`src/rtl/line_write_merge_buffer.sv`:
```
// Single-line write-combining buffer: merges masked CPU word writes into one
// held line and drains it to memory with a per-byte enable mask.
module line_write_merge_buffer #(
  parameter int ADDR_WIDTH = 16,
  parameter int WORD_BYTES = 2,
  parameter int LINE_WORDS = 8,
  parameter int AUTO_DRAIN = 1
) (
  input  logic                                clk,
  input  logic                                rst,
  input  logic                                cpu_write,
  input  logic [ADDR_WIDTH-1:0]               cpu_addr,
  input  logic [8*WORD_BYTES-1:0]             cpu_wdata,
  input  logic [WORD_BYTES-1:0]               cpu_wmask,
  output logic                                cpu_resp,
  input  logic                                flush,
  output logic                                mem_write,
  output logic [ADDR_WIDTH-1:0]               mem_addr,
  output logic [8*WORD_BYTES*LINE_WORDS-1:0]  mem_wdata,
  output logic [WORD_BYTES*LINE_WORDS-1:0]    mem_byte_en,
  input  logic                                mem_resp,
  output logic                                busy,
  output logic                                line_valid
);

  localparam int LINE_BYTES = WORD_BYTES * LINE_WORDS;
  localparam int OFF_W      = $clog2(LINE_BYTES);
  localparam int TAG_W      = ADDR_WIDTH - OFF_W;

  typedef enum logic [1:0] {
    EMPTY = 2'd0,
    FILL  = 2'd1,
    DRAIN = 2'd2
  } state_e;

  state_e                  state_q, state_d;
  logic [TAG_W-1:0]        tag_q, tag_d;
  logic [8*LINE_BYTES-1:0] data_q, data_d;
  logic [LINE_BYTES-1:0]   dirty_q, dirty_d;
  logic                    resp_q, resp_d;
  logic                    mem_write_q;
  logic                    busy_q;
  logic                    line_valid_q;

  logic [TAG_W-1:0]        cpu_tag_s;
  logic [OFF_W-1:0]        word_base_s;
  logic [OFF_W-1:0]        byte_idx_s;
  logic                    wr_s;
  logic                    hit_s;
  logic                    full_s;
  logic                    merge_s;

  assign cpu_tag_s   = cpu_addr[ADDR_WIDTH-1:OFF_W];
  assign word_base_s = cpu_addr[OFF_W-1:0] & ~OFF_W'(WORD_BYTES - 1);
  // A request still held in the ack cycle is the one just accepted; ignore it.
  assign wr_s        = cpu_write & ~resp_q;
  assign hit_s       = (cpu_tag_s == tag_q);
  assign full_s      = &dirty_q;

  // Next-state, acceptance and ack decision.
  always_comb begin
    state_d = state_q;
    tag_d   = tag_q;
    resp_d  = 1'b0;
    merge_s = 1'b0;
    case (state_q)
      EMPTY: begin
        if (wr_s) begin
          tag_d   = cpu_tag_s;
          merge_s = 1'b1;
          resp_d  = 1'b1;
          if (|cpu_wmask) begin
            state_d = FILL;
          end else begin
            state_d = EMPTY;
          end
        end else begin
          state_d = EMPTY;
        end
      end
      FILL: begin
        if ((AUTO_DRAIN != 0) && full_s) begin
          state_d = DRAIN;
        end else if (wr_s && hit_s) begin
          merge_s = 1'b1;
          resp_d  = 1'b1;
        end else if (wr_s || flush) begin
          state_d = DRAIN;
        end else begin
          state_d = FILL;
        end
      end
      DRAIN: begin
        if (mem_resp) begin
          state_d = EMPTY;
        end else begin
          state_d = DRAIN;
        end
      end
      default: begin
        state_d = EMPTY;
      end
    endcase
  end

  // Byte merge into the held line and dirty-mask maintenance.
  always_comb begin
    data_d     = data_q;
    dirty_d    = dirty_q;
    byte_idx_s = word_base_s;
    if (merge_s) begin
      for (int b = 0; b < WORD_BYTES; b++) begin
        byte_idx_s = word_base_s + OFF_W'(b);
        data_d[{byte_idx_s, 3'b000} +: 8] = cpu_wmask[b] ? cpu_wdata[8*b +: 8]
                                                         : data_q[{byte_idx_s, 3'b000} +: 8];
        dirty_d[byte_idx_s] = dirty_q[byte_idx_s] | cpu_wmask[b];
      end
    end else if ((state_q == DRAIN) && mem_resp) begin
      dirty_d = {LINE_BYTES{1'b0}};
    end else begin
      dirty_d = dirty_q;
    end
  end

  // State and output registers.
  always_ff @(posedge clk or posedge rst) begin
    if (rst) begin
      state_q      <= EMPTY;
      tag_q        <= {TAG_W{1'b0}};
      data_q       <= {(8*LINE_BYTES){1'b0}};
      dirty_q      <= {LINE_BYTES{1'b0}};
      resp_q       <= 1'b0;
      mem_write_q  <= 1'b0;
      busy_q       <= 1'b0;
      line_valid_q <= 1'b0;
    end else begin
      state_q      <= state_d;
      tag_q        <= tag_d;
      data_q       <= data_d;
      dirty_q      <= dirty_d;
      resp_q       <= resp_d;
      mem_write_q  <= (state_d == DRAIN);
      busy_q       <= (state_d == DRAIN);
      line_valid_q <= |dirty_d;
    end
  end

  assign cpu_resp    = resp_q;
  assign mem_write   = mem_write_q;
  assign mem_addr    = {tag_q, {OFF_W{1'b0}}};
  assign mem_wdata   = data_q;
  assign mem_byte_en = dirty_q;
  assign busy        = busy_q;
  assign line_valid  = line_valid_q;

endmodule

```
`config.mk`:
```
export PLATFORM = ihp-sg13g2
export DESIGN_NAME = line_write_merge_buffer
export DESIGN_NICKNAME = d
export VERILOG_FILES = /design/src/rtl/line_write_merge_buffer.sv
export SDC_FILE = /design/constraint.sdc
export NUM_CORES = 1
export LEC_CHECK = 0
export BUFFER_PORTS_ARGS = -buffer_cell sg13g2_buf_2
export CORE_ASPECT_RATIO = 0.75
export CORE_MARGIN = 24
export CORE_UTILIZATION = 23
export DETAILED_ROUTE_END_ITERATION = 8
export HOLD_SLACK_MARGIN = 0.15
export PLACE_DENSITY = 0.52
export SYNTH_ARGS = -nofsm -noshare
export SYNTH_HDL_FRONTEND = slang
export SYNTH_SLANG_ARGS = --single-unit
export TNS_END_PERCENT = 10
```
`constraint.sdc`:
```
create_clock -name clk -period 3.4 [get_ports clk]
set_clock_uncertainty 0.2 [all_clocks]
set_input_delay 0.34 -clock clk [delete_from_list [all_inputs] [get_ports clk]]
set_output_delay 0.34 -clock clk [all_outputs]
set_load 0.02 [all_outputs]
```
Word level (Yosys, flattened, before mapping)
Cells that the tools add are included.
- add/subtract/negate cells: 3
- reductions and logical operators: 10
- bitwise operators: 4
- shifts and indexed selects: 6
- equal/unequal tests: 4
- multiply operators: 0
- multiplexer cells: 27
- $lt $le $gt $ge: 4
- divide/modulo/power cells: 0
- operators with widths (operator ; count):
    $bwmux W128 ; 2
    $shift A8 B9 Y128 const A ; 2
    $shiftx A128 B8 Y8 ; 2
    $shiftx A8 B9 Y128 ; 2
    $bwmux W16 ; 2
    $mux W16 ; 2
    $neg A7 Y9 ; 2
    $mux W8 ; 2
    $reduce_and A16 Y1 ; 1
    $reduce_or A16 Y1 ; 1
    $eq A12 B12 Y1 ; 1
    $lt A4 B5 Y1 const B ; 2
    $mux W2 ; 5
    $ge A4 B1 Y1 const B ; 2
    $mux W1 ; 8
    $pmux W2 S3 ; 1
    $add A4 B1 Y4 const B ; 1
    $bmux W1 S4 ; 1
    $demux W1 S4 ; 1
    $eq A2 B2 Y1 const B ; 2
    $logic_and A1 B1 Y1 ; 4
    $bmux W1 S3 ; 1
    $demux W1 S3 ; 1
    $eq A2 B1 Y1 const B ; 1
    other kinds (8) ; 9
- memories: 0
- output and inout port bits: 164
- memory bits (writable): 0
- ROM bits: 0
- bits in latches: 0
- bits in registers: 161
- logic and storage cells: 65

Longest topological paths before layout
Gate-level depths: netlist of the first run.
- depth in word-level cells: 8
- gate-level depth with buffers: 10
- depth with buffers taken out: 8

Worst setup path after synthesis of the first run
OpenSTA, ideal clock, no wires.
- path type: input to register
- start point: in cpu_addr[14]
- end point: reg line_valid_q, in the netlist line_valid
- stages on the path: 10
- path slack: 1.447 ns
- library setup time: 0.124 ns
- required time: 3.076 ns
- arrival: 1.629 ns
- buffers on the path: 2
- cells stage by stage: xor2_1 -> nor4_2 -> and4_1 -> buf_2 -> a21o_1 -> buf_4 -> mux2_1 -> and4_1 -> nand4_1 -> or4_1
- longest elaborated chain between the ends: 7
- RTL lines (item ; line ; RTL):
    start, declared ; 12 ; input logic [ADDR_WIDTH-1:0] cpu_addr,
    $eq A12 B12 Y1 ; 57 ; assign hit_s = (cpu_tag_s == tag_q);
    $logic_and A1 B1 Y1 ; 84 ; end else if (wr_s && hit_s) begin
    $mux W1 ; 84 ;
    $mux W1 ; 82 ; if ((AUTO_DRAIN != 0) && full_s) begin
    $pmux W1 S2 ; 66 ; case (state_q)
    $mux W16 ; 111 ; if (merge_s) begin
    $reduce_or A16 Y1 ; 144 ; line_valid_q <= |dirty_d;
    end signal, assigned ; 144 ;
    end, declared ; 43 ; logic line_valid_q;
No other way between the ends.
A chain may end at the register's enable or synchronous reset.

Final worst setup path of the first run
- start point: in cpu_addr[4]
- end point: reg data_q[72], in the netlist mem_wdata[72]
- longest elaborated chain between the ends: 5
- RTL lines (item ; line ; RTL):
    $eq A12 B12 Y1 ; 57 ;
    $logic_and A1 B1 Y1 ; 84 ;
    $mux W1 ; 84 ;
    $mux W1 ; 82 ;
    $pmux W1 S2 ; 66 ;
    end signal, assigned ; 130 ; data_q <= {(8*LINE_BYTES){1'b0}};
    end signal, assigned ; 139 ; data_q <= data_d;
    end, declared ; 38 ; logic [8*LINE_BYTES-1:0] data_q, data_d;
No other way between the ends.

==> flow_summary.json, run 1 <==
{
  "status": "finished, violations left",
  "failed_checks": "max-fanout violations",
  "wl_per_cell_um": 42.7,
  "required_ns": 3.37,
  "insertion_delay_ns": 0.29,
  "rows": 56,
  "maxSlewViolCount": 0,
  "synth_comb_area_leader": "multiplexers",
  "avgSynthCellArea_um2": 23.8,
  "cts_max_level": 5,
  "end_kind": "flip-flop",
  "syn_area_um2": 14200,
  "synth_ff_type": "dfrbpq_1",
  "hold_path_depth": 1,
  "cts_root_buf": "buf_16",
  "antenna_found_initial": 0,
  "grt_overflow_total": 0,
  "synthTopCellsByCount": "dfrbpq_1, mux2_1, buf_1",
  "ys_seq_area_frac": 0.551,
  "r2r_setup_slack_ns": 1.01,
  "clockBufferDepth": 3,
  "p_per_area_nw_per_um2": 500,
  "rsz0062_at_grt": "no",
  "slew_headroom": 0.796,
  "drive_above_1_share": 0.260,
  "setup_viol": 0,
  "place_hpwl_um": 30600,
  "ys_warn_count": 1,
  "yosys.area_share.xor_xnor": 0.0122,
  "worstHoldStart": "mem_wdata[63]$_DFFE_PP0P_",
  "taps": 0,
  "max_clock_freq_ghz": 0.381,
  "die_height_um": 263,
  "synth_simple_gate_area_frac": 0.0690,
  "synth.most_common_cell": "dfrbpq_1",
  "port_buffers": 197,
  "leakagePower_nw": 2720,
  "vias": 5959,
  "area_delta_synth_final_pct": 41.1,
  "cp-start-kind": "input pin",
  "regToRegStartpoint": "mem_byte_en[13]$_DFF_PP0_",
  "drv_fanout": 1,
  "hold_class": "reg2reg",
  "dr.pass1.iters": 4,
  "cts_buffers": 49,
  "r2r-end": "mem_wdata[15]$_DFFE_PP0P_",
  "nets": 1008,
  "drtIter0Drc": 266,
  "start_util": 0.234,
  "cp.arrival_ns": 2.59,
  "cp.buffers_inverters": 3,
  "period_share": 0.771,
  "wirelength_um": 41300,
  "path_max_fanout": 8,
  "period_minus_slack_ns": 2.62,
  "grt_pass1_wl_um": 58700,
  "final_util": 0.330,
  "grt_pass1_vias": 6724,
  "synth_compound_area_frac": 0.0436,
  "cp_slowest_cell": "dlygate4sd3_1",
  "setup_tns_ns": 0,
  "gp_congestion": 0.546,
  "postRouteAntennaNets": 0,
  "syn_inst": 597,
  "core_region_area_um2": 60800,
  "cpPeakStageDelay_ns": 0.36,
  "yosysTopAreaCellShare": 0.551,
  "pin_count": 203,
  "drcViolationCount": 0,
  "fillers": 3832,
  "max_cap_viol_count": 0,
  "diodes": 0,
  "rr_worst_depth": 8,
  "cts.sinks": 160,
  "yosys.area.top_type": "dfrbpq_1",
  "cts.clk_slew.worst_paths_ns": 0.02,
  "grt_usage": 0.0610,
  "path_cells": "dlygate4sd3_1 -> buf_2 -> xor2_1 -> nor4_2 -> nand4_1 -> o21ai_1 -> nand2_1 -> nor3_2 -> buf_1 -> mux2_1",
  "crit_type": "in2reg",
  "yosys.cell_types.count": 30,
  "tritoncts": "done",
  "via_per_inst": 6.16,
  "synth-seq-cells": 160,
  "hold_viol_final": 0,
  "peakVddDrop_uv": 5270,
  "grt_max_degree": 17,
  "synthMuxAreaShare": 0.283,
  "hold_end": "mem_wdata[63]$_DFFE_PP0P_",
  "fp.dieW_um": 335,
  "die-area_um2": 88300,
  "worst_slew_pin_slew_ns": 0.511,
  "synth.area.top_cells": "dfrbpq_1, mux2_1, mux4_1",
  "crit_family": "buffers and inverters"
}
## metrics by stage
| stage | cells | setup WS (ns) | area [um^2] | hold WS [ns] | total power [mW] |
|---|---|---|---|---|---|
| after floorplan | 600 | 1.26 | 14200 | 0.150 | 5.54 |
| after global placement | 806 | 0.768 | 16000 | 0.121 | 6.61 |
| after detailed placement | 806 | 0.751 | 16000 | 0.123 | 6.62 |
| after CTS | 967 | 0.708 | 20100 | 0.150 | 10.1 |
| after global routing | 967 | 0.532 | 20100 | 0.160 | 10.5 |
| final | 967 | 0.778 | 20100 | 0.139 | 10.0 |
## cells by family after synthesis
| logic type | after synthesis |
|---|---|
| AO/OA/AOI/OAI | 64 |
| AND/OR/NAND/NOR | 107 |
| multiplexers | 182 |
| other | 1 |
| buffers and inverters | 71 |
| XOR/XNOR | 12 |
| flip-flops | 160 |
## worst reg2reg max path: stages, from the launching register on
cell	delay, ns
dfrbpq_1	0.24
nand4_1	0.19
nor4_2	0.35
or2_1	0.16
o21ai_1	0.16
nand2_1	0.19
buf_1	0.21
buf_1	0.33
mux2_1	0.24
## report_power, final
part / total [mW] / internal (mW) / switching [mW]
clock network: 2.86 / 2.09 / 0.774
logic: 2.98 / 1.69 / 1.29
registers: 4.20 / 3.72 / 0.481
total: 10.0 / 7.49 / 2.55
## routing by layer
| layer | wire, um | global-route usage |
|---|---|---|
| Metal5 | 0 | 0 |
| Metal4 | 121 | 0.000387 |
| Metal3 | 19500 | 0.105 |
| Metal2 | 21600 | 0.142 |
## layout make-up
type                    count  area, um^2  share of cell area
flip-flops and latches    160        7840               0.390
multi-input cells         365        5800               0.289
repair buffers            383        4150               0.207
clock buffers              49        2220               0.111
inverters                   6        34.5             0.00172
tie cells                   4        29.0             0.00145
## worst max-delay path by stage
stage / slack (ns) / to / from / cells after the start
final: 0.78 / mem_wdata[72]$_DFFE_PP0P_ / cpu_addr[4] / 10
after global routing: 0.53 / line_valid$_DFF_PP0_ / cpu_addr[13] / 10
after CTS: 0.71 / mem_wdata[72]$_DFFE_PP0P_ / cpu_addr[4] / 10
after detailed placement: 0.75 / mem_wdata[76]$_DFFE_PP0P_ / cpu_addr[4] / 9
after global placement: 0.77 / mem_wdata[76]$_DFFE_PP0P_ / cpu_addr[4] / 9
after floorplan: 1.26 / busy$_DFF_PP0_ / rst / 1
## repair_timing
action                                 CTS  global route
resized for setup                        0             0
hold buffers                           112             0
endpoints found under the hold margin  104             0
setup buffers                            0             0
## sequential cells by signal (all words and copies together), names as in the netlist
name and flops:
line_valid 1, state_q 1, tag_q 12, busy 1
mem_wdata 128, mem_byte_en 16, cpu_resp 1
## placed cells by master (no fill, tap or decap), drive strengths merged, types with 9 or more instances in the layout
cell | synthesis | final
buf | 65 | 320
dfrbpq | 160 | 160
mux2 | 146 | 146
dlygate4sd3 | 0 | 112
mux4 | 36 | 36
nand2 | 33 | 33
o21ai | 29 | 29
a21oi | 23 | 23
and2 | 18 | 18
xor2 | 12 | 12
nand2b | 10 | 10
nor2 | 9 | 9
Note: power is estimated with default switching activity, not from simulation.
==> run 2, diff against run 1 <==
clock period = 2.1 ns   (was 3.4 ns; I/O delays follow)
==> flow_summary.json, run 2 (synthesis results as in run 1) <==
{
  "taps": 0,
  "drcViolationCount": 0,
  "start_util": 0.234,
  "failed_checks": "max-fanout violations, negative setup slack",
  "most-common-layout-cells": "buf_2, dfrbpq_1, mux2_1, dlygate4sd3_1, buf_1",
  "tritoncts": "done",
  "drt-metal2-wl_um": 22400,
  "max_clock_freq_ghz": 0.476,
  "postRouteAntennaNets": 0,
  "cts_max_level": 5,
  "end_kind": "flip-flop",
  "metal3_length_um": 19800,
  "largest_reg_flops": 128,
  "drtIter0Drc": 217,
  "path_cells": "dlygate4sd3_1 -> buf_2 -> xor2_1 -> nor4_2 -> and4_2 -> a22oi_1 -> mux2_1 -> and4_1 -> nand4_1 -> or4_1",
  "grt_usage": 0.0634,
  "setup_viol": 1,
  "cts_buffers": 49,
  "cp-start-kind": "input pin",
  "die_height_um": 263,
  "p_per_area_nw_per_um2": 792,
  "cp_slowest_cell": "dlygate4sd3_1",
  "drive_above_1_share": 0.286,
  "wl_metal4_um": 290,
  "clockBufferDepth": 3,
  "crit_type": "in2reg",
  "wl_per_cell_um": 41.7,
  "grt_pass1_wl_um": 61000,
  "grt_overflow_total": 0,
  "fin_ws_ns": -0.00253,
  "hold_class": "reg2reg",
  "cpPeakStageDelay_ns": 0.36,
  "core_region_area_um2": 60800,
  "pin_count": 203,
  "power.total_mw": 16.4,
  "dr.pass1.iters": 4,
  "die-area_um2": 88300,
  "port_buffers": 197,
  "nets": 1059,
  "required_ns": 2.07,
  "cts.clk_slew.worst_paths_ns": 0.02,
  "status": "finished, violations left",
  "area_delta_synth_final_pct": 45.6,
  "leakagePower_nw": 2690,
  "layout_commonest_cell": "buf_2",
  "period_share": 1.00,
  "hold_slack_ns": 0.142,
  "grt_pass1_vias": 7009,
  "max_cap_viol_count": 0,
  "worstHoldStart": "mem_wdata[106]$_DFFE_PP0P_",
  "path_max_fanout": 5,
  "rows": 56,
  "place_hpwl_um": 31500,
  "diodes": 0,
  "insertion_delay_ns": 0.29,
  "hold_viol_final": 0,
  "cts_root_buf": "buf_16",
  "vias": 6149,
  "gp_congestion": 0.546,
  "via_per_inst": 6.04,
  "cp-startpoint": "cpu_addr[8]",
  "cp.arrival_ns": 2.07,
  "antenna_found_initial": 0,
  "drv_fanout": 1,
  "worst_slew_pin_slew_ns": 0.463,
  "regToRegStartpoint": "tag_q[1]$_DFFE_PP0P_",
  "maxSlewViolCount": 0,
  "cts.sinks": 160,
  "slew_headroom": 0.815,
  "fp.dieW_um": 335,
  "grt_max_degree": 17,
  "period_minus_slack_ns": 2.10,
  "wirelength_um": 42500,
  "peakVddDrop_uv": 13400
}
## run 2: power breakdown
group / switching (mW) / internal (mW)
Combinational: 2.22 / 2.83
Sequential: 0.702 / 6.02
Clock: 1.26 / 3.38
## run 2: repair_timing
item,CTS,global route
endpoints found under the setup margin,2,82
setup buffers,0,2
pin swaps,0,5
gates resized for setup,1,4
endpoints found under the hold margin,131,0
hold buffers,125,0
## run 2: cell type report
cell class / instances / area [um^2]
clock buffers: 49 / 2220
multi-input cells: 365 / 5800
tie cells: 4 / 29.0
flip-flops and latches: 160 / 7840
repair buffers: 434 / 4780
fillers: 3790 / 40100
inverters: 6 / 34.5
## run 2: per-layer routing
layer,global-route usage,share of wire,vias up
Metal1,-,-,3162
Metal2,0.149,0.53,2933
Metal3,0.108,0.47,52
Metal4,0.000291,0.0068,2
Metal5,0,0.00016,-
## run 2: worst paths after layout
path,endpoint,slack (ns),cells past startpoint
setup / recovery,line_valid$_DFF_PP0_,-0.003,10
hold / removal,mem_wdata[106]$_DFFE_PP0P_,0.14,1
setup reg to reg,line_valid$_DFF_PP0_,0.06,9
hold reg to reg,mem_wdata[106]$_DFFE_PP0P_,0.14,1
max in group asynchronous,mem_wdata[21]$_DFFE_PP0P_,0.69,6
min in group asynchronous,mem_wdata[107]$_DFFE_PP0P_,0.43,3
## run 2: through the flow
| stage | util | setup WS (ns) | std cells | cell area (um^2) | TNS, ns |
|---|---|---|---|---|---|
| 3_5_place_dp | 0.270 | -0.0436 | 842 | 16400 | -1.28 |
| 4_1_cts | 0.340 | 0.0258 | 1016 | 20700 | 0 |
| 6_report | 0.341 | -0.00253 | 1018 | 20700 | -0.00253 |
| 3_3_place_gp | 0.270 | -0.0337 | 842 | 16400 | -0.784 |
| 5_1_grt | 0.341 | -0.0141 | 1018 | 20700 | -0.0599 |
| 2_1_floorplan | - | 0.0944 | 600 | 14200 | 0 |
## run 2: worst max-delay path, delay by kind of cell
kind / cells / cell delay (ns)
buffers and inverters: 2 / 0.44
multiplexers: 1 / 0.19
XOR/XNOR: 1 / 0.10
AO/OA/AOI/OAI: 1 / 0.15
AND/OR/NAND/NOR: 5 / 0.98
==> run 3, diff against run 2 <==
PLACE_DENSITY = 0.51   (was 0.52)
clock period = 2.6 ns   (was 2.1 ns; I/O delays follow)
==> flow_summary.json, run 3 (synthesis results as in run 1) <==
{
  "clockBufferDepth": 3,
  "place_worst_setup_slack_ns": 0.238,
  "cts_resized": 0,
  "rows": 56,
  "setup_tns_ns": 0,
  "hold_class": "reg2reg",
  "largest_reg_flops": 128,
  "grt_usage": 0.0640,
  "grt_max_degree": 17,
  "ctsHoldBuffers": 121,
  "postRouteAntennaNets": 0,
  "cts_root_buf": "buf_16",
  "failed_checks": "max-fanout violations",
  "max_clock_freq_ghz": 0.427,
  "setup_viol": 0,
  "end_kind": "flip-flop",
  "via_per_inst": 6.06,
  "cp_slowest_cell": "a22oi_1",
  "grt_overflow_total": 0,
  "cts.sinks": 160,
  "p_per_area_nw_per_um2": 651,
  "peakVddDrop_uv": 7550,
  "cp-start-kind": "input pin",
  "worst_slew_pin_slew_ns": 0.603,
  "port_buffers": 197,
  "core_region_area_um2": 60800,
  "pin_count": 203,
  "die-area_um2": 88300,
  "gp_congestion": 0.557,
  "cts_buffers": 49,
  "path_max_fanout": 7,
  "nets": 1030,
  "maxSlewViolCount": 0,
  "grt_pass1_vias": 6905,
  "drive_above_1_share": 0.266,
  "place_hpwl_um": 32300,
  "crit_type": "in2reg",
  "taps": 0,
  "fp.dieW_um": 335,
  "rsz0062_at_grt": "no",
  "path_cells": "dlygate4sd3_1 -> buf_2 -> xor2_1 -> nor4_2 -> and4_1 -> a22oi_1 -> nand3_1 -> nor2b_1 -> nand4_1 -> or4_1",
  "diodes": 0,
  "period_minus_slack_ns": 2.34,
  "dr.pass1.iters": 4,
  "instances_no_fill": 989,
  "tritoncts": "done",
  "leakagePower_nw": 2700,
  "fillers": 3861,
  "fin_ws_ns": 0.260,
  "hold_viol_final": 0,
  "grt_pass1_wl_um": 61600,
  "placed_cells": 819,
  "status": "finished, violations left",
  "hold_slack_ns": 0.138,
  "cts_max_level": 5,
  "area_delta_synth_final_pct": 43.1,
  "final_util": 0.335,
  "start_util": 0.234,
  "required_ns": 2.56,
  "drcViolationCount": 0,
  "wirelength_um": 43100,
  "wl_per_cell_um": 43.6,
  "die_height_um": 263,
  "drv_fanout": 1,
  "layout_commonest_cell": "buf_2",
  "cts.clk_slew.worst_paths_ns": 0.02,
  "max_cap_viol_count": 0,
  "slew_headroom": 0.759,
  "cpPeakStageDelay_ns": 0.38,
  "cp.arrival_ns": 2.30,
  "drtIter0Drc": 194,
  "vias": 5994,
  "period_share": 0.900,
  "insertion_delay_ns": 0.29,
  "most-common-layout-cells": "buf_2, dfrbpq_1, mux2_1, dlygate4sd3_1, buf_1",
  "cts_setup_buffers": 0,
  "antenna_found_initial": 0
}
==> run 3: cell count changes in the layout (fill, tap and decap cells not counted), sizes merged <==
cell,before,now
buf,358,333
dlygate4sd3,125,121
==> run 3: per-stage QoR <==
step	total power, mW	instance area (um^2)
after floorplan	7.24	14200
after global placement	8.72	16200
after detailed placement	8.73	16200
after CTS	13.4	20400
after global routing	13.9	20400
final	13.3	20400
==> run 3: per-layer routing <==
layer	vias up	GRT usage	wire length, um
Metal1	3103	-	-
Metal2	2865	0.142	21500
Metal3	26	0.116	21400
Metal4	0	0	204
Metal5	-	0	0
==> run 3: worst max-delay path, delay by kind of cell <==
family,cells,cell delay (ns)
and+or+nand+nor,6,1.09
buffers and inverters,2,0.46
AOI/OAI and AO/OA,1,0.38
xor gates and xnor gates,1,0.11
==> run 3: path summary, 6_finish.rpt <==
path / startpoint / depth (start not counted) / endpoint / slack [ns]
min reg2reg: mem_wdata[78]$_DFFE_PP0P_ / 1 / mem_wdata[78]$_DFFE_PP0P_ / 0.14
min in group asynchronous: rst / 3 / mem_wdata[46]$_DFFE_PP0P_ / 0.20
max reg2reg: mem_byte_en[8]$_DFF_PP0_ / 8 / line_valid$_DFF_PP0_ / 0.27
max: cpu_addr[14] / 10 / line_valid$_DFF_PP0_ / 0.26
max in group asynchronous: rst / 5 / mem_byte_en[13]$_DFF_PP0_ / 1.45
min: mem_wdata[78]$_DFFE_PP0P_ / 1 / mem_wdata[78]$_DFFE_PP0P_ / 0.14
==> run 3: final cells by class <==
cell class                 instances  area (um^2)  share of cell area
clock buffer                      49         2220               0.109
sequential                       160         7840               0.385
tie                                4         29.0             0.00143
inverter                           6         34.5             0.00169
multi-input combinational        365         5800               0.285
timing repair buffer             405         4440               0.218
==> run 3: report_power, final <==
group          total, mW  internal (mW)  switching, mW
clock               3.77           2.73           1.04
sequential          5.46           4.86          0.604
combinational       4.03           2.27           1.75
